This run uses the IHP SG13G2 PDK with a modified .lib file. The gates' delay, capacitance and power values were changed, so the results differ from those of the original IHP SG13G2. The other PDK files (.lef, .gds, wire RC) are unchanged.

--- src/rtl/uart_block_link.sv ---
// Per-channel UART byte-to-block assembler plus a block-to-byte transmit sequencer.
// The RX and TX paths share only the clock and reset.
module uart_block_link #(
  parameter int BLOCK_BYTES = 16,
  parameter int NCH         = 2,
  parameter int CHW         = (NCH > 1) ? $clog2(NCH) : 1
) (
  input  logic                          clk,
  input  logic                          rst_n,
  input  logic [7:0]                    rx_data,
  input  logic                          rx_valid,
  input  logic [CHW-1:0]                rx_ch,
  input  logic                          clr,
  output logic [NCH*BLOCK_BYTES*8-1:0]  blk_out,
  output logic [NCH-1:0]                blk_valid,
  input  logic [NCH-1:0]                blk_ack,
  output logic [NCH-1:0]                ovf,
  input  logic [BLOCK_BYTES*8-1:0]      tx_block,
  input  logic                          tx_go,
  output logic [7:0]                    tx_data,
  output logic                          tx_start,
  input  logic                          tx_done,
  output logic                          tx_busy,
  output logic                          tx_last
);
  localparam int BW   = BLOCK_BYTES * 8;
  localparam int CNTW = $clog2(BLOCK_BYTES);
  localparam logic [CNTW-1:0] LAST = CNTW'(BLOCK_BYTES - 1);

  typedef enum logic [1:0] {IDLE, SEND, WAIT, DONE} tx_state_t;

  logic [BW-1:0]   rx_sr  [NCH];
  logic [CNTW-1:0] rx_cnt [NCH];
  tx_state_t       state;
  logic [BW-1:0]   tx_sr;
  logic [CNTW-1:0] tx_idx;

  // An ack in the same cycle frees the channel, so a coinciding byte starts the next block.
  always_ff @(posedge clk or negedge rst_n) begin
    if (!rst_n) begin
      for (int c = 0; c < NCH; c++) begin
        rx_sr[c]  <= '0;
        rx_cnt[c] <= '0;
      end
      blk_valid <= '0;
      ovf       <= '0;
    end else if (clr) begin
      for (int c = 0; c < NCH; c++) rx_cnt[c] <= '0;
      blk_valid <= '0;
      ovf       <= '0;
    end else begin
      for (int c = 0; c < NCH; c++) begin
        if (rx_valid && int'(rx_ch) == c && (!blk_valid[c] || blk_ack[c])) begin
          rx_sr[c]     <= {rx_sr[c][BW-9:0], rx_data};
          rx_cnt[c]    <= (rx_cnt[c] == LAST) ? '0 : rx_cnt[c] + CNTW'(1);
          blk_valid[c] <= (rx_cnt[c] == LAST);
        end else begin
          if (blk_ack[c]) blk_valid[c] <= 1'b0;
          if (rx_valid && int'(rx_ch) == c) ovf[c] <= 1'b1;
        end
      end
    end
  end

  for (genvar c = 0; c < NCH; c++) begin : g_slice
    assign blk_out[c*BW +: BW] = rx_sr[c];
  end

  // Entry from IDLE pulses tx_start immediately; entry from WAIT spends one SEND
  // cycle loading the byte, so the pulse lands two cycles after tx_done.
  always_ff @(posedge clk or negedge rst_n) begin
    if (!rst_n) begin
      state    <= IDLE;
      tx_sr    <= '0;
      tx_idx   <= '0;
      tx_data  <= '0;
      tx_start <= 1'b0;
      tx_busy  <= 1'b0;
      tx_last  <= 1'b0;
    end else begin
      tx_start <= 1'b0;
      tx_last  <= 1'b0;
      case (state)
        IDLE: if (tx_go) begin
          tx_sr    <= tx_block;
          tx_idx   <= '0;
          tx_data  <= tx_block[BW-1 -: 8];
          tx_start <= 1'b1;
          tx_busy  <= 1'b1;
          state    <= SEND;
        end
        SEND: if (tx_start) begin
          state <= WAIT;
        end else begin
          tx_start <= 1'b1;
          tx_data  <= tx_sr[BW-1 -: 8];
        end
        WAIT: if (tx_done) begin
          tx_sr  <= tx_sr << 8;
          tx_idx <= tx_idx + CNTW'(1);
          if (tx_idx == LAST) begin
            tx_last <= 1'b1;
            state   <= DONE;
          end else begin
            state <= SEND;
          end
        end
        DONE: begin
          tx_busy <= 1'b0;
          state   <= IDLE;
        end
        default: state <= IDLE;
      endcase
    end
  end
endmodule

--- config.mk ---
export PLATFORM = ihp-sg13g2
export DESIGN_NAME = uart_block_link
export DESIGN_NICKNAME = d
export VERILOG_FILES = /design/src/rtl/uart_block_link.sv
export SDC_FILE = /design/constraint.sdc
export NUM_CORES = 1
export LEC_CHECK = 0
export BUFFER_PORTS_ARGS = -buffer_cell sg13g2_buf_2
export CAP_MARGIN = 20
export CORE_MARGIN = 20
export CORE_UTILIZATION = 52
export CTS_CLUSTER_DIAMETER = 200
export DETAILED_ROUTE_END_ITERATION = 8
export LIB_FILES = /design/modified/sg13g2_stdcell_typ_1p20V_25C.lib
export PLACE_DENSITY = 0.78
export RECOVER_POWER = 100
export SKIP_CTS_REPAIR_TIMING = 1
export SYNTH_ARGS = -nofsm -noshare
export SYNTH_HDL_FRONTEND = slang
export SYNTH_SLANG_ARGS = --single-unit
--- constraint.sdc ---
create_clock -name clk -period 0.8 [get_ports clk]
set_input_delay 0.12 -clock clk [delete_from_list [all_inputs] [get_ports clk]]
set_output_delay 0.12 -clock clk [all_outputs]
set_load 0.02 [all_outputs]
--- ihp-sg13g2_excerpts/config.mk ---
# Excerpt of ihp-sg13g2/config.mk
# A value set with ?= is a default, which the design's own settings replace.
export DONT_USE_CELLS += \
sg13g2_lgcp_1 \
sg13g2_sighold \
sg13g2_slgcp_1 \
sg13g2_dfrbp_2
export IO_PLACER_V ?= Metal2
export IO_PLACER_H ?= Metal3
export CORE_MARGIN ?= 17.5
export PLACE_DENSITY ?= 0.65
export MIN_ROUTING_LAYER    ?= Metal2
export MAX_ROUTING_LAYER    ?= Metal5
--- ihp-sg13g2_excerpts/tech.lef ---
# Excerpt of ihp-sg13g2/lef/sg13g2_tech.lef
LAYER Metal1
  TYPE ROUTING ;
  DIRECTION HORIZONTAL ;
  PITCH 0.42 ;
  WIDTH 0.16 ;
END Metal1
LAYER Metal2
  TYPE ROUTING ;
  DIRECTION VERTICAL ;
  PITCH 0.48 ;
  WIDTH 0.20 ;
END Metal2
LAYER Metal3
  TYPE ROUTING ;
  DIRECTION HORIZONTAL ;
  PITCH 0.42 ;
  WIDTH 0.20 ;
END Metal3
LAYER Metal4
  TYPE ROUTING ;
  DIRECTION VERTICAL ;
  PITCH 0.48 ;
  WIDTH 0.20 ;
END Metal4
LAYER Metal5
  TYPE ROUTING ;
  DIRECTION HORIZONTAL ;
  PITCH 0.42 ;
  WIDTH 0.20 ;
END Metal5
# Excerpt of ihp-sg13g2/lef/sg13g2_stdcell.lef
SITE CoreSite
  CLASS CORE ;
  SIZE 0.48 BY 3.78 ;
END CoreSite
--- ihp-sg13g2_excerpts/setRC.tcl ---
# Excerpt of ihp-sg13g2/setRC.tcl
# kohm/um and pF/um, for estimates until the routed wires are extracted.
set_layer_rc -layer Metal2 -resistance 2.53519E-03 -capacitance 1.69121E-04
set_layer_rc -layer Metal3 -resistance 1.54329E-03 -capacitance 1.82832E-04
set_layer_rc -layer Metal4 -resistance 6.31424E-04 -capacitance 1.66454E-04
set_layer_rc -layer Metal5 -resistance 6.84051E-04 -capacitance 8.57431E-05
set_wire_rc -signal -resistance 2.07259E-03 -capacitance 1.73072E-04
set_wire_rc -clock -resistance 2.48603E-03 -capacitance 1.44812E-04
--- ihp-sg13g2_excerpts/modified/cells.lib ---
/* modified .lib (not the original values) */
/* An excerpt, not the whole library; the values are the modified ones that the flow read. Cells:
   for some kinds of gate, the type with the most instances after synthesis (run 1). Some cells of
   the worst setup path after layout (run 1) are included. Some of that path's arcs have their delay
   table, with only the index points near the path's slews and loads. Where several tables fit an
   arc's edges, the slowest sets its delay; tables that set no delay on this path are left out.
   Further tables are examples, with their first few index points only. Everything else is left out.
   */
/* /design/modified/sg13g2_stdcell_typ_1p20V_25C.lib (modified) */
library (sg13g2_stdcell_typ_1p20V_25C) {
  delay_model : table_lookup;
  capacitive_load_unit (1,pf);
  leakage_power_unit : "1pW";
  time_unit : "1ns";
  voltage_unit : "1V";
  input_threshold_pct_fall : 50;
  input_threshold_pct_rise : 50;
  nom_voltage : 1.2;
  output_threshold_pct_fall : 50;
  output_threshold_pct_rise : 50;
  slew_lower_threshold_pct_fall : 20;
  slew_lower_threshold_pct_rise : 20;
  slew_upper_threshold_pct_fall : 80;
  slew_upper_threshold_pct_rise : 80;
  power_lut_template (POWER_7x7ds1) {
    variable_1 : input_transition_time;
    variable_2 : total_output_net_capacitance;
  }
  lu_table_template (TIMING_DELAY_7x7ds1) {
    variable_1 : input_net_transition;
    variable_2 : total_output_net_capacitance;
  }
  power_lut_template (passive_POWER_7x1ds1) {
    variable_1 : input_transition_time;
  }
  cell (sg13g2_a21o_1) {
    area : 12.7008;
    cell_leakage_power : 132.969;
    pin (X) {
      direction : "output";
      function : "((A1*A2)+B1)";
    }
    pin (A1) {
      direction : "input";
      capacitance : 0.00320674;
    }
    pin (A2) {
      direction : "input";
      capacitance : 0.00331266;
    }
    pin (B1) {
      direction : "input";
      capacitance : 0.00310532;
    }
  }
  cell (sg13g2_a21oi_1) {
    area : 9.072;
    pin (Y) {
      direction : "output";
      function : "!((A1*A2)+B1)";
      timing () {
        related_pin : "A1";
        timing_sense : negative_unate;
        timing_type : combinational;
        cell_rise (TIMING_DELAY_7x7ds1) {
          index_1 ("0.0186, 0.0966");
          index_2 ("0.001, 0.0234");
          values ( \
            "0.0300225, 0.11437", \
            "0.0464946, 0.135144" \
          );
        }
      }
    }
    pin (A1) {
      direction : "input";
      capacitance : 0.00355643;
    }
    pin (A2) {
      direction : "input";
      capacitance : 0.0035984;
    }
    pin (B1) {
      direction : "input";
      capacitance : 0.00339638;
    }
  }
  cell (sg13g2_and3_1) {
    area : 12.7008;
    cell_leakage_power : 87.9972;
    pin (X) {
      direction : "output";
      function : "(A*B*C)";
      timing () {
        related_pin : "A";
        timing_sense : positive_unate;
        timing_type : combinational;
        cell_rise (TIMING_DELAY_7x7ds1) {
          index_1 ("0.0186, 0.0966");
          index_2 ("0.001, 0.0234");
          values ( \
            "0.0764153, 0.140682", \
            "0.103445, 0.168145" \
          );
        }
      }
    }
    pin (A) {
      direction : "input";
      capacitance : 0.00243429;
    }
    pin (B) {
      direction : "input";
      capacitance : 0.00241383;
    }
    pin (C) {
      direction : "input";
      capacitance : 0.00242158;
    }
  }
  cell (sg13g2_buf_1) {
    area : 7.2576;
    pin (X) {
      direction : "output";
      function : "A";
      timing () {
        related_pin : "A";
        timing_sense : positive_unate;
        timing_type : combinational;
        cell_rise (TIMING_DELAY_7x7ds1) {
          index_1 ("0.0186, 0.0966");
          index_2 ("0.039, 0.0648");
          values ( \
            "0.0953346, 0.138491", \
            "0.115725, 0.158814" \
          );
        }
      }
    }
    pin (A) {
      direction : "input";
      capacitance : 0.00181071;
    }
  }
  cell (sg13g2_buf_16) {
    area : 45.36;
    cell_leakage_power : 900.504;
    pin (X) {
      direction : "output";
      function : "A";
      internal_power () {
        related_pin : "A";
        rise_power (POWER_7x7ds1) {
          index_1 ("0.0186, 0.0966");
          index_2 ("0.001, 0.3744");
          values ( \
            "0.0666552, 0.0741762", \
            "0.0656071, 0.0708273" \
          );
        }
      }
    }
    pin (A) {
      direction : "input";
      capacitance : 0.0136399;
    }
  }
  cell (sg13g2_buf_2) {
    area : 9.072;
    pin (X) {
      direction : "output";
      function : "A";
      timing () {
        related_pin : "A";
        timing_sense : positive_unate;
        timing_type : combinational;
        cell_rise (TIMING_DELAY_7x7ds1) {
          index_1 ("0.0186, 0.0966, 0.174");
          index_2 ("0.001, 0.0468");
          values ( \
            "0.033641, 0.0757212", \
            "0.056105, 0.0988338", \
            "0.0706398, 0.114257" \
          );
        }
      }
    }
    pin (A) {
      direction : "input";
      capacitance : 0.00209541;
    }
  }
  cell (sg13g2_dfrbpq_1) {
    area : 48.9888;
    cell_leakage_power : 500.306;
    pin (Q) {
      direction : "output";
      function : "IQ";
      timing () {
        related_pin : "CLK";
        timing_sense : non_unate;
        timing_type : rising_edge;
        cell_fall (TIMING_DELAY_7x7ds1) {
          index_1 ("0.0186, 0.0966, 0.174");
          index_2 ("0.001, 0.0234");
          values ( \
            "0.121885, 0.165203", \
            "0.151596, 0.195014", \
            "0.17157, 0.214965" \
          );
        }
      }
    }
    pin (CLK) {
      direction : "input";
      capacitance : 0.00271429;
      internal_power () {
        rise_power (passive_POWER_7x1ds1) {
          index_1 ("0.0186, 0.0966, 0.174");
          values ( \
            "0.0131457, 0.012686, 0.0127174" \
          );
        }
      }
    }
    pin (D) {
      direction : "input";
      capacitance : 0.00139123;
    }
    pin (RESET_B) {
      direction : "input";
      capacitance : 0.00498493;
    }
    ff (IQ,IQN) {
      clear : "RESET_B'";
      clocked_on : "CLK";
      next_state : "D";
    }
  }
  cell (sg13g2_inv_1) {
    area : 5.4432;
    cell_leakage_power : 42.2121;
    pin (Y) {
      direction : "output";
      function : "!(A)";
      timing () {
        related_pin : "A";
        timing_sense : negative_unate;
        timing_type : combinational;
        cell_rise (TIMING_DELAY_7x7ds1) {
          index_1 ("0.0186, 0.0966, 0.174");
          index_2 ("0.001, 0.0234");
          values ( \
            "0.013984, 0.0577299", \
            "0.0270867, 0.0866177", \
            "0.0336323, 0.1095" \
          );
        }
      }
    }
    pin (A) {
      direction : "input";
      capacitance : 0.00289612;
    }
  }
  cell (sg13g2_mux2_1) {
    area : 18.144;
    cell_leakage_power : 174.901;
    pin (X) {
      direction : "output";
      function : "(!S*A0)+(S*A1)";
      timing () {
        related_pin : "S";
        timing_sense : negative_unate;
        timing_type : combinational;
        when : "(A0 * !A1)";
        cell_fall (TIMING_DELAY_7x7ds1) {
          index_1 ("0.0966, 0.174");
          index_2 ("0.001, 0.0234, 0.039");
          values ( \
            "0.118674, 0.164218, 0.18923", \
            "0.133354, 0.178816, 0.20393" \
          );
        }
      }
      internal_power () {
        related_pin : "S";
        rise_power (POWER_7x7ds1) {
          index_1 ("0.0186, 0.0966, 0.174");
          index_2 ("0.001, 0.0234");
          values ( \
            "0.0110737, 0.011538", \
            "0.0109622, 0.011403", \
            "0.0109242, 0.0112786" \
          );
        }
      }
    }
    pin (A0) {
      direction : "input";
      capacitance : 0.00305861;
    }
    pin (A1) {
      direction : "input";
      capacitance : 0.00317307;
    }
    pin (S) {
      direction : "input";
      capacitance : 0.00555534;
    }
  }
  cell (sg13g2_nand2b_1) {
    area : 9.072;
    cell_leakage_power : 108.039;
    pin (Y) {
      direction : "output";
      function : "!(!A_N*B)";
      timing () {
        related_pin : "A_N";
        timing_sense : positive_unate;
        timing_type : combinational;
        cell_fall (TIMING_DELAY_7x7ds1) {
          index_1 ("0.0186, 0.0966");
          index_2 ("0.001, 0.0234, 0.039");
          values ( \
            "0.0388432, 0.0983853, 0.138114", \
            "0.058812, 0.118722, 0.158546" \
          );
        }
      }
    }
    pin (A_N) {
      direction : "input";
      capacitance : 0.00183859;
    }
    pin (B) {
      direction : "input";
      capacitance : 0.0024808;
    }
  }
  cell (sg13g2_nor3_1) {
    area : 9.072;
    cell_leakage_power : 85.5757;
    pin (Y) {
      direction : "output";
      function : "!(A+B+C)";
      timing () {
        related_pin : "A";
        timing_sense : negative_unate;
        timing_type : combinational;
        cell_rise (TIMING_DELAY_7x7ds1) {
          index_1 ("0.0186, 0.0966, 0.174");
          index_2 ("0.001, 0.0234, 0.039");
          values ( \
            "0.0683223, 0.245286, 0.366806", \
            "0.0910826, 0.269656, 0.391557", \
            "0.104905, 0.288968, 0.41106" \
          );
        }
      }
    }
    pin (A) {
      direction : "input";
      capacitance : 0.00283032;
    }
    pin (B) {
      direction : "input";
      capacitance : 0.00284092;
    }
    pin (C) {
      direction : "input";
      capacitance : 0.00272483;
    }
  }
  cell (sg13g2_o21ai_1) {
    area : 9.072;
    cell_leakage_power : 125.374;
    pin (Y) {
      direction : "output";
      function : "!((A1+A2)*B1)";
      timing () {
        related_pin : "A1";
        timing_sense : negative_unate;
        timing_type : combinational;
        cell_rise (TIMING_DELAY_7x7ds1) {
          index_1 ("0.0186, 0.0966");
          index_2 ("0.001, 0.0234, 0.039");
          values ( \
            "0.043447, 0.145358, 0.21514", \
            "0.0619764, 0.166421, 0.236387" \
          );
        }
      }
    }
    pin (A1) {
      direction : "input";
      capacitance : 0.0028321;
    }
    pin (A2) {
      direction : "input";
      capacitance : 0.0028061;
    }
    pin (B1) {
      direction : "input";
      capacitance : 0.00269609;
    }
  }
  cell (sg13g2_or3_1) {
    area : 12.7008;
    cell_leakage_power : 87.7846;
    pin (X) {
      direction : "output";
      function : "(A+B+C)";
      timing () {
        related_pin : "A";
        timing_sense : positive_unate;
        timing_type : combinational;
        cell_rise (TIMING_DELAY_7x7ds1) {
          index_1 ("0.0186, 0.0966, 0.174");
          index_2 ("0.001, 0.0234");
          values ( \
            "0.035506, 0.0727084", \
            "0.0579931, 0.0954124", \
            "0.0732814, 0.111301" \
          );
        }
      }
    }
    pin (A) {
      direction : "input";
      capacitance : 0.002698;
    }
    pin (B) {
      direction : "input";
      capacitance : 0.00262874;
    }
    pin (C) {
      direction : "input";
      capacitance : 0.0024992;
    }
  }
}
# results with the modified .lib
Yosys cells after proc, flatten, opt, wreduce, memory -nomap -nowiden
Index checks and enable logic that the tools add are counted.
{ "totals": {"register_bits": 413, "inputBits": 145, "word_cells": 95} }
{ "op_classes": {"n_addsub": 3, "n_eq_ne": 12, "n_mux": 37, "n_bitwise": 2, "n_reduce_logical": 26} }
{ "ops": {"columns": ["cell", "count"], "rows": [
  ["two-way mux 128 bit", 2],
  ["case mux 128 bit (2 select lines)", 1],
  ["two-way mux 4 bit", 6],
  ["two-way mux 8 bit", 3],
  ["case mux 8 bit (2 select lines)", 1],
  ["two-way mux 1 bit", 14],
  ["nonzero test 2 bit", 7],
  ["adder 4 x 1 -> 4 bit (second input constant)", 3],
  ["equality test 4 bit (second input constant)", 3],
  ["two-way mux 2 bit", 6],
  ["!= test 2 bit (second input constant)", 6],
  ["AND reduction 2 bit", 5],
  ["AND reduction 3 bit", 3],
  ["case mux 2 bit (4 select lines)", 1],
  ["case mux 4 bit (2 select lines)", 1],
  ["nonzero test 3 bit", 2],
  ["equality test 2 bit (second input constant)", 2],
  ["logical AND 1 bit", 4],
  ["case mux 1 bit (2 select lines)", 2],
  ["equality test 2 x 1 -> 1 bit (second input constant)", 1],
  ["zero test 1 bit", 2],
  ["zero test 2 bit", 1],
  ["logical OR 1 bit", 2],
  ["NOT 1 bit", 2]
]} }

Longest topological paths before layout
Gate-level depths: netlist (run 1).
{ "logic_depth": {"word_depth": 5, "depth_mapped": 8, "ltp_nobuf": 3} }

Least setup slack after synthesis (run 1)
No wires, ideal clock.
{ "synth_path": {"path_type": "register -> register", "startpoint": "register blk_valid[1]", "endpoint": "register rx_sr (netlist bit blk_out[155])", "setup_time_ns": 0.094, "arrival_time_ns": 0.616, "t_required_ns": 0.706, "path_slack_ns": 0.091, "path_stages_with_launch": 8, "n_path_buf": 4, "synth_period_minus_slack_ns": 0.709, "path_cell_list": "dfrbpq_1 -> nor2b_2 -> buf_8 -> nor3_2 -> buf_4 -> buf_16 -> buf_16 -> mux2_1"} }
{ "synth_via": {"elab_chain_len": 4} }
{ "synth_rtl": {"columns": ["item", "line", "text"], "rows": [
  ["start: declaration", "15", "output logic [NCH-1:0] blk_valid,"],
  ["start signal: indexed assignment", "56", "blk_valid[c] <= (rx_cnt[c] == LAST);"],
  ["zero test 1 bit", "53", "if (rx_valid && int'(rx_ch) == c && (!blk_valid[c] || blk_ack[c])) begin"],
  ["logical OR 1 bit", "53", null],
  ["logical AND 1 bit", "53", null],
  ["AND reduction 2 bit (no source line)", null, null],
  ["end signal: indexed assignment", "54", "rx_sr[c] <= {rx_sr[c][BW-9:0], rx_data};"],
  ["end: declaration", "32", "logic [BW-1:0] rx_sr [NCH];"]
]} }
Every way passes these cells.
A chain may end at the register's enable or synchronous reset.

Worst setup path after layout (run 1)
{ "layout_path": {"startpoint": "register state[1]", "endpoint": "register tx_sr[35]"} }
{ "layout_via": {"elab_chain_len": 3, "word_cells_on_any_way": 7, "classes_between": "eq/ne (3); mux (1); reduce/logical (3)"} }
{ "layout_rtl": {"columns": ["item", "line", "text"], "rows": [
  ["start: declaration", "34", "tx_state_t state;"],
  ["start signal: assignment", "73", "state <= IDLE;"],
  ["start signal: assignment", "90", "state <= SEND;"],
  ["start signal: assignment", "93", "state <= WAIT;"],
  ["equality test 2 bit / zero test 2 bit (equally long branches)", "83", "case (state)"],
  ["!= test 2 bit (no source line) / nonzero test 2 bit (equally long branches)", null, null],
  ["AND reduction 3 bit (no source line)", null, null],
  ["end signal: assignment", "85", "tx_sr <= tx_block;"],
  ["end signal: assignment", "99", "tx_sr <= tx_sr << 8;"],
  ["end: declaration", "35", "logic [BW-1:0] tx_sr;"]
]} }
Several ways; a longest one is shown, not always the timed one.

The excerpt's cells in the synthesized netlist (run 1)
{ "synth_cell_usage": {"columns": ["cell", "count", "area_um2"], "rows": [
  ["mux2_1", 518, 9398.6],
  ["dfrbpq_1", 413, 20232.4],
  ["buf_16", 24, 1088.6],
  ["inv_1", 17, 92.5],
  ["nor3_1", 13, 117.9],
  ["a21o_1", 12, 152.4],
  ["buf_2", 11, 99.8],
  ["buf_1", 10, 72.6],
  ["a21oi_1", 9, 81.6],
  ["o21ai_1", 8, 72.6],
  ["nand2b_1", 6, 54.4],
  ["or3_1", 4, 50.8],
  ["and3_1", 1, 12.7],
  ["other types (14)", 78, 1057.8],
  ["total", 1124, 32584.8]
]} }

Cell delays on the worst setup path of the routed design (run 1)
Loads are pin plus wire capacitance. Wire resistance can move a delay away from a plain table lookup.
{ "layout_path_start": {"path_type": "register -> register", "launch_clk_at_ns": 0.1657} }
{ "layout_arcs": {"columns": ["cell", "pins", "edge_in_out", "input_wire_delay_ns", "input_slew_ns", "fanout", "output_load_pF", "cell_delay_ns"], "rows": [
  ["dfrbpq_1", "CLK -> Q", "rise -> fall", 0.0000, 0.0143, 6, 0.0220, 0.1607],
  ["nand2b_1", "A_N -> Y", "fall -> fall", 0.0003, 0.0594, 2, 0.0086, 0.0695],
  ["a21oi_1", "A1 -> Y", "fall -> rise", 0.0001, 0.0387, 1, 0.0034, 0.0432],
  ["buf_2", "A -> X", "rise -> rise", 0.0000, 0.0372, 8, 0.0427, 0.0765],
  ["buf_2", "A -> X", "rise -> rise", 0.0003, 0.0576, 8, 0.0441, 0.0844],
  ["buf_1", "A -> X", "rise -> rise", 0.0003, 0.0592, 6, 0.0432, 0.1125],
  ["mux2_1", "S -> X", "rise -> fall", 0.0007, 0.1086, 1, 0.0037, 0.1265]
]} }
{ "layout_path_end": {"arrival_time_ns": 0.8408, "t_required_ns": 0.8771, "path_slack_ns": 0.0363} }

# results with the modified .lib
==> flow_metrics.env, run 1 <==
export IMPL_finalNetCount=1884
export IMPL_portBuffers=415
export IMPL_cp_end_kind="register"
export IMPL_tightest_slew_ps=177
export IMPL_cts_max_level=3
export IMPL_period_share=0.955
export IMPL_drc=0
export IMPL_grt_pass1_wl_mm=94.0
export IMPL_numCtsBuffers=61
export IMPL_worst_path_buf_inv=3
export IMPL_worstHoldPathType="input pin to register"
export IMPL_route_vias_total=10700
export IMPL_wl_per_cell_um=36.7
export IMPL_syn_area_um2=32600
export IMPL_synth_main_ff_cell="dfrbpq_1"
export IMPL_clockRootBuffer="buf_8"
export IMPL_dieArea_um2=84300
export IMPL_path_clk_slew_ps=10
export IMPL_total_power_w=0.0792
export IMPL_worst_setup_path_type="register to register"
export IMPL_multiInputGateArea_um2=10300
export IMPL_max_stage_delay_ps=160
export IMPL_yosysSeqAreaShare=0.621
export IMPL_dieWidth_um=290
export IMPL_final_cells=1742
export IMPL_fin_crit_ps=764
export IMPL_crit_top_cell="buf_2"
export IMPL_grt_ovfl_total=0
export IMPL_maxCapViolCount=0
export IMPL_cp_max_fo=8
export IMPL_grt_usage=0.0963
export IMPL_ctsLongestPathBuffers=3
export IMPL_rsz0062_at_grt="no"
export IMPL_place_inst=1676
export IMPL_slew_headroom=0.929
export IMPL_area_growth_synth_to_final_pct=17.9
export IMPL_taps=0
export IMPL_fp_dieH_um=290
export IMPL_drt_iter0_drc=464
export IMPL_crit_family="buffers and inverters"
export IMPL_grt_pass1_vias=11900
export IMPL_tns_ps=0
export IMPL_antenna_found_initial=0
export IMPL_synth_nets=1269
export IMPL_fin_worst_skew_ps=9.14
export IMPL_drive_above_1_share=0.157
export IMPL_critPathSlowestCell="dfrbpq_1"
export IMPL_ff_latch_area_um2=20200
export IMPL_grt_max_degree=9
export IMPL_cts_tree="built"
export IMPL_yosysWarnings=1
export IMPL_final_common_cell="mux2_1"
export IMPL_avgViaCountPerCell=6.15
export IMPL_pin_count=416
export IMPL_fmax_mhz=1310
export IMPL_dr_pass1_iters=4
export IMPL_drv_fanout=0
export IMPL_path_cells="nand2b_1 > a21oi_1 > buf_2 > buf_2 > buf_1 > mux2_1"
export IMPL_syn_instance_count=1124
export IMPL_avgSynthCellArea_um2=29.0
export IMPL_cp_data_required_time_ps=880
export IMPL_antenna_cells=0
export IMPL_synth_ff_latch_count=413
export IMPL_hold_violations=0
export IMPL_finalWirelength_mm=64.0
export IMPL_most_common_layout_cells="518 x mux2_1, 426 x buf_1, 413 x dfrbpq_1, 199 x buf_2, 56 x buf_16"
export IMPL_power_leakage_nw=967
export IMPL_synth_cell_type_count=27
export IMPL_cp_start_kind="register"
export IMPL_clock_sinks=413
export IMPL_ant_nets=0
export IMPL_power_density_nw_per_um2=2060
export IMPL_outcome="completed"
export IMPL_globalplace_congestion=0.603
export IMPL_worstPathArrival_ps=840
export IMPL_nFillCells=2908
export IMPL_insertion_delay_ps=170
export IMPL_fp_coreArea_um2=61400
export IMPL_drv_slew=0
export IMPL_dp_hpwl_mm=51.6
export IMPL_vdd_drop_max_mv=19.5
export IMPL_initial_core_util=0.530
export IMPL_setup_viol=0
export IMPL_rows=65
power by group:
group | internal (W) | switching (W)
logic | 0.00911 | 0.00681
clock network | 0.0101 | 0.00543
registers | 0.0446 | 0.00320
total | 0.0638 | 0.0154
logic make-up after synthesis:
logic type      Yosys count  synth area share
mux                     518             0.288
flops                   413             0.621
simple gates             66            0.0190
compound gates           31            0.0102
buf+inv                  96            0.0614
state kept, by name, indices dropped and copies added, names as in the netlist:
name       cells
tx_data        8
tx_start       1
tx_busy        1
rx_cnt         8
state          2
tx_sr        128
blk_out      256
blk_valid      2
ovf            2
tx_last        1
tx_idx         4
worst min-delay path: stages:
cell	delay (ps)
buf_2	50
nand3_1	20
a21oi_1	30
cells in the mapped netlist (2+ instances only):
master,instances,area (µm²)
a21o_1,12,152
a21oi_1,9,81.6
buf_1,10,72.6
buf_16,24,1090
buf_2,11,99.8
buf_4,17,247
buf_8,17,401
dfrbpq_1,413,20200
inv_1,17,92.5
mux2_1,518,9400
nand2_1,5,36.3
nand2b_1,6,54.4
nand3_1,6,54.4
nand3b_1,2,25.4
nand4_1,3,32.7
nor2_1,11,79.8
nor2b_1,10,90.7
nor3_1,13,118
nor3_2,2,32.7
o21ai_1,8,72.6
or3_1,4,50.8
layout make-up:
| type | instances | area share |
|---|---|---|
| multi-input cells | 615 | 0.269 |
| flip-flops and latches | 413 | 0.526 |
| clock buffers | 66 | 0.0722 |
| inverters | 17 | 0.00241 |
| repair buffers | 631 | 0.130 |
layer usage:
metal	vias up	global-route usage	part of all wire	wire length [µm]
Metal3	98	0.146	0.42	26900
Metal4	0	0.000152	0.010	661
Metal5	-	0	0	0
Metal2	5034	0.249	0.57	36400
Metal1	5590	-	-	-
metrics by stage:
step,hold slack (ps),setup slack [ps],util,area [µm²]
CTS,59.4,3.32,0.633,38900
floorplan,197,90.7,-,32600
finish,85.9,36.3,0.625,38400
global placement,203,9.52,0.588,36100
global route,53.4,0.268,0.625,38400
detailed placement,208,5.54,0.588,36100
path summary, 6_finish.rpt:
| check | from | end | slack, ps | depth (start not counted) |
|---|---|---|---|---|
| max reg2reg | state[1]$_DFFE_PN0P_ | tx_sr[35]$_DFFE_PN0P_ | 40 | 6 |
| min reg2reg | ovf[0]$_DFFE_PN0P_ | ovf[0]$_DFFE_PN0P_ | 210 | 2 |
| max | state[1]$_DFFE_PN0P_ | tx_sr[35]$_DFFE_PN0P_ | 40 | 6 |
| max in group asynchronous | rst_n | rx_cnt[3]$_DFFE_PN0P_ | 170 | 4 |
| min in group asynchronous | rst_n | blk_out[14]$_DFFE_PN0P_ | 290 | 2 |
| min | rx_valid | ovf[1]$_DFFE_PN0P_ | 90 | 3 |
(Power assumes the default switching activity.)
==> run 2, diff against run 1 <==
==> constraint.sdc (replaced) <==
create_clock -name clk -period 0.8 [get_ports clk]
set_input_delay 0 -clock clk [delete_from_list [all_inputs] [get_ports clk]]
set_output_delay 0 -clock clk [all_outputs]
set_load 0.02 [all_outputs]
# results with the modified .lib
==> run 2 against run 1 <==
- final cell count rose by 3.7%
- clock skew rose by 0.73 ps
- final area rose by 2.8%
- flip-flop and latch count did not move
- hold slack got worse by 65 ps
- global-route usage rose by 0.10 points
- non-clock buffer count rose by 65
- fmax rose by 1.1%
- first-iteration DRC count rose by 26%
- die area did not move
- largest power group unchanged
- critical endpoint is now tx_sr[36]$_DFFE_PN0P_
- utilization rose by 1.8 points
==> flow_metrics.env, run 2 (synthesized netlist as in run 1, its figures left out) <==
export IMPL_final_util=0.643
export IMPL_dieArea_um2=84300
export IMPL_portBuffers=415
export IMPL_clkPwrFrac=0.195
export IMPL_ff_latch_area_um2=20200
export IMPL_area_growth_synth_to_final_pct=21.3
export IMPL_drt_iter0_drc=584
export IMPL_path_clk_slew_ps=10
export IMPL_power_density_nw_per_um2=2010
export IMPL_antenna_cells=0
export IMPL_drv_slew=0
export IMPL_final_common_cell="mux2_1"
export IMPL_setup_slack_ps=44.7
export IMPL_fin_worst_skew_ps=9.88
export IMPL_dp_hpwl_mm=52.2
export IMPL_slew_headroom=0.929
export IMPL_cts_max_level=3
export IMPL_nFillCells=2783
export IMPL_largest_reg_flops=256
export IMPL_rows=65
export IMPL_cts_tree="built"
export IMPL_tightest_slew_ps=177
export IMPL_fp_dieH_um=290
export IMPL_fmax_mhz=1320
export IMPL_design_area_um2=39500
export IMPL_antenna_found_initial=0
export IMPL_fin_crit_ps=755
export IMPL_swShare=0.196
export IMPL_most_common_layout_cells="518 x mux2_1, 431 x buf_1, 413 x dfrbpq_1, 191 x buf_2, 70 x dlygate4sd3_1"
export IMPL_clockRootBuffer="buf_8"
export IMPL_cp_max_fo=8
export IMPL_grt_pass1_wl_mm=94.9
export IMPL_dieWidth_um=290
export IMPL_fp_coreArea_um2=61400
export IMPL_grt_usage=0.0973
export IMPL_tns_ps=0
export IMPL_worst_setup_path_type="register to register"
export IMPL_multiInputGateArea_um2=10400
export IMPL_avgViaCountPerCell=6.11
export IMPL_setup_viol=0
export IMPL_power_switching_w=0.0155
export IMPL_cp_end_kind="register"
export IMPL_vdd_drop_max_mv=34.0
export IMPL_numCtsBuffers=61
export IMPL_drv_fanout=0
export IMPL_ctsLongestPathBuffers=3
export IMPL_globalplace_congestion=0.602
export IMPL_ant_nets=0
export IMPL_pin_count=416
export IMPL_clock_sinks=413
export IMPL_hold_violations=0
export IMPL_intPower_w=0.0639
export IMPL_dpl_cell_area_um2=36100
export IMPL_comb_power_share=0.204
export IMPL_place_ws_ps=12.1
export IMPL_cp_start_kind="register"
export IMPL_drc=0
export IMPL_finalWirelength_mm=65.9
export IMPL_maxCapViolCount=0
export IMPL_outcome="completed"
export IMPL_grt_max_degree=9
export IMPL_taps=0
export IMPL_worstHoldPathType="input pin to register"
export IMPL_cp_data_required_time_ps=880
export IMPL_worstPathArrival_ps=830
export IMPL_power_leakage_nw=958
export IMPL_finalNetCount=1949
export IMPL_seqPwrFrac=0.601
export IMPL_period_share=0.944
export IMPL_wl_per_cell_um=36.5
export IMPL_initial_core_util=0.530
export IMPL_drive_above_1_share=0.147
export IMPL_grt_ovfl_total=0
export IMPL_route_vias_total=11000
export IMPL_dr_pass1_iters=5
export IMPL_grt_pass1_vias=12000
export IMPL_insertion_delay_ps=170
export IMPL_total_power_w=0.0794
[run 2: worst paths after layout]
| check | start | end | slack, ps | cells past startpoint |
|---|---|---|---|---|
| setup / recovery | state[1]$_DFFE_PN0P_ | tx_sr[36]$_DFFE_PN0P_ | 40 | 5 |
| hold / removal | tx_block[45] | tx_sr[45]$_DFFE_PN0P_ | 20 | 3 |
| setup reg to reg | state[1]$_DFFE_PN0P_ | tx_sr[36]$_DFFE_PN0P_ | 40 | 5 |
| hold reg to reg | ovf[1]$_DFFE_PN0P_ | ovf[1]$_DFFE_PN0P_ | 210 | 2 |
| max in group asynchronous | rst_n | blk_out[18]$_DFFE_PN0P_ | 290 | 4 |
| min in group asynchronous | rst_n | blk_out[34]$_DFFE_PN0P_ | 180 | 2 |
[run 2: metrics by stage]
step                cells  hold slack [ps]
floorplan            1124             76.6
global placement     1671              120
detailed placement   1671              118
CTS                  1737            -78.9
global route         1807          -0.0617
finish               1807             21.4
[run 2: cell type report]
class	count	area share
Inverter	17	0.00234
Sequential cell	413	0.512
Clock buffer	66	0.0703
Timing Repair Buffer	696	0.153
Multi-Input combinational cell	615	0.262
[run 2: metal layers]
metal	wire, µm	global-route usage	up-vias
Metal4	1200	0.00249	0
Metal2	36700	0.250	5185
Metal3	27900	0.148	134
Metal1	-	-	5729
Metal5	0	0	-
[run 2: critical path: stages, from the launching register on]
cell and delay (ps):
dfrbpq_1 170, nand2b_1 50, buf_1 120, buf_1 130, mux2_1 130, mux2_1 70
[run 2: power groups by stage]
stage	logic [W]	clock network [W]	registers, W
after floorplan	0.0105	0	0.0486
after global routing	0.0172	0.0163	0.0484
final	0.0162	0.0155	0.0478
after detailed placement	0.0166	0	0.0480
after global placement	0.0162	0	0.0478
after CTS	0.0167	0.0156	0.0478
==> run 3, diff against run 2 <==
ABC_AREA = 1   (was unset)
CORE_UTILIZATION = 55   (was 52)
PLACE_DENSITY = 0.81   (was 0.78)
# results with the modified .lib
==> run 3 against run 2 <==
- synthesized area is 2.4% higher
- first-iteration DRC count is 130% higher
- critical path depth is 4 higher
- combinational power is 7% lower
- synthesized cell count is 73% higher
- hold slack worse by 16 ps
- largest power group unchanged
==> flow_metrics.env, run 3 <==
export IMPL_outcome="completed"
export IMPL_path_clk_slew_ps=20
export IMPL_critPathSlowestCell="dfrbpq_1"
export IMPL_cp_end_kind="register"
export IMPL_clockRootBuffer="buf_8"
export IMPL_pin_count=416
export IMPL_tightest_slew_ps=163
export IMPL_yosys_top_cells_count="550 x nand2_1, 526 x o21ai_1, 413 x dfrbpq_1"
export IMPL_drc=0
export IMPL_syn_instance_count=1947
export IMPL_regToRegStartpoint="state[0]$_DFFE_PN0P_"
export IMPL_power_switching_w=0.0176
export IMPL_yosysWarnings=1
export IMPL_max_stage_delay_ps=150
export IMPL_fin_worst_skew_ps=11.7
export IMPL_insertion_delay_ps=180
export IMPL_yosys_area_top_type="dfrbpq_1"
export IMPL_dp_hpwl_mm=57.3
export IMPL_dr_pass1_iters=5
export IMPL_intPower_w=0.0595
export IMPL_swShare=0.228
export IMPL_place_inst=2519
export IMPL_setup_slack_ps=13.5
export IMPL_setup_viol=0
export IMPL_fp_coreArea_um2=59500
export IMPL_cts_max_level=3
export IMPL_synth_ff_latch_count=413
export IMPL_path_cells="inv_2 > nand2_1 > buf_2 > buf_2 > buf_1 > nand2_1 > o21ai_1 > nand2_1 > o21ai_1"
export IMPL_worstHoldPathType="input pin to register"
export IMPL_rows=64
export IMPL_yosysSeqAreaShare=0.606
export IMPL_dpl_cell_area_um2=36900
export IMPL_seqPwrFrac=0.601
export IMPL_dieArea_um2=82000
export IMPL_largest_reg_flops=256
export IMPL_final_cells=2731
export IMPL_wl_per_cell_um=29.4
export IMPL_grt_max_degree=9
export IMPL_finalWirelength_mm=80.3
export IMPL_hold_violations=0
export IMPL_grt_ovfl_total=0
export IMPL_synth_area_leaders="dfrbpq_1 61%, o21ai_1 14%, nand2_1 12%"
export IMPL_synth_most_common_cell="nand2_1"
export IMPL_fmax_mhz=1270
export IMPL_total_power_w=0.0771
export IMPL_slew_headroom=0.935
export IMPL_worstPathArrival_ps=850
export IMPL_portBuffers=415
export IMPL_initial_core_util=0.561
export IMPL_fin_crit_ps=786
export IMPL_finalNetCount=2873
export IMPL_power_density_nw_per_um2=1860
export IMPL_dieWidth_um=286
export IMPL_clock_sinks=413
export IMPL_avgSynthCellArea_um2=17.1
export IMPL_place_ws_ps=55.9
export IMPL_area_growth_synth_to_final_pct=24.3
export IMPL_grt_pass1_vias=15300
export IMPL_clkPwrFrac=0.203
export IMPL_synth_nets=2092
export IMPL_comb_power_share=0.196
export IMPL_drt_iter0_drc=1319
export IMPL_whs_ps=5.43
export IMPL_hold_start="rx_data[4]"
export IMPL_maxCapViolCount=0
export IMPL_taps=0
export IMPL_antenna_cells=0
export IMPL_grt_pass1_wl_mm=109
export IMPL_cp_data_required_time_ps=870
export IMPL_grt_usage=0.112
export IMPL_antenna_found_initial=0
export IMPL_power_leakage_nw=870
export IMPL_cp_start_kind="register"
export IMPL_critPathLaunch="state[0]$_DFFE_PN0P_"
export IMPL_drv_fanout=0
export IMPL_route_vias_total=16600
export IMPL_globalplace_congestion=0.575
export IMPL_drv_slew=0
export IMPL_cp_max_fo=8
export IMPL_synth_main_ff_cell="dfrbpq_1"
export IMPL_crit_top_cell="nand2_1"
export IMPL_syn_area_um2=33400
export IMPL_yosysTopAreaCellShare=0.606
export IMPL_most_common_layout_cells="551 x nand2_1, 543 x buf_1, 526 x o21ai_1, 413 x dfrbpq_1, 285 x inv_1"
export IMPL_worst_setup_path_type="register to register"
export IMPL_fp_dieH_um=286
export IMPL_cts_tree="built"
export IMPL_ctsLongestPathBuffers=3
export IMPL_period_share=0.983
export IMPL_synth_cell_type_count=22
export IMPL_drive_above_1_share=0.0842
export IMPL_final_common_cell="nand2_1"
export IMPL_numCtsBuffers=61
export IMPL_ant_nets=0
export IMPL_design_area_um2=41500
export IMPL_avgViaCountPerCell=6.07
export IMPL_vdd_drop_max_mv=35.8
-- run 3: cell count changes after synthesis, sizes merged, moves of 4 or more --
cell,delta
nand3,+14
nor3,-14
nor2,-10
buf,+41
nor2b,-11
mux2,-518
nand2,+549
o21ai,+518
a21oi,-6
a21o,-11
inv,+275
or3,-4
nand2b,+6
-- run 3: layout make-up --
type / count / area (µm²)
inverters: 292 / 1620
fillers: 2720 / 18000
flip-flops and latches: 413 / 20200
multi-input cells: 1122 / 9200
clock buffers: 66 / 2780
repair buffers: 838 / 7650
-- run 3: cells by family (layout without fill, tap and decap cells) --
| family | Yosys count | count (layout) | share of synthesized area |
|---|---|---|---|
| simple gates | 591 | 591 | 0.131 |
| compound gates | 530 | 530 | 0.144 |
| flops | 413 | 413 | 0.606 |
| buf+inv | 412 | 1196 | 0.118 |
| xor+xnor | 1 | 1 | 0.000435 |
-- run 3: path summary, 6_finish.rpt --
check,to,cells past startpoint,slack [ps]
worst min register to register,blk_out[121]$_DFFE_PN0P_,2,200
worst max-delay path,tx_sr[50]$_DFFE_PN0P_,9,10
worst max register to register,tx_sr[50]$_DFFE_PN0P_,9,10
max in group asynchronous,tx_sr[40]$_DFFE_PN0P_,4,270
min in group asynchronous,blk_out[140]$_DFFE_PN0P_,2,140
worst min-delay path,blk_out[132]$_DFFE_PN0P_,3,5
-- run 3: metrics by stage --
| step | util | TNS, ps |
|---|---|---|
| after floorplan | - | 0 |
| after global placement | 0.621 | 0 |
| after detailed placement | 0.621 | 0 |
| after CTS | 0.668 | 0 |
| after global routing | 0.697 | -81.5 |
| final | 0.697 | 0 |
-- run 3: power by group through the flow --
| stage | clock network [W] | registers [W] | logic, W |
|---|---|---|---|
| after CTS | 0.0156 | 0.0463 | 0.0150 |
| final | 0.0157 | 0.0463 | 0.0151 |
| after floorplan | 0 | 0.0476 | 0.00860 |
| after global routing | 0.0164 | 0.0467 | 0.0167 |
| after detailed placement | 0 | 0.0464 | 0.0148 |
| after global placement | 0 | 0.0463 | 0.0142 |
-- run 3: worst max-delay path: cells and delay by family, from the launching register on --
family | cells | cell delay, ps
AND/OR/NAND/NOR | 3 | 180
flip-flops | 1 | 150
AO/OA/AOI/OAI | 2 | 90
buffers and inverters | 4 | 280
-- run 3: routing by layer --
metal | global-route usage | vias up | wire, µm
Metal5 | 0 | - | 8
Metal1 | - | 8045 | -
Metal3 | 0.168 | 686 | 32200
Metal4 | 0.00602 | 6 | 5910
Metal2 | 0.287 | 7851 | 42200
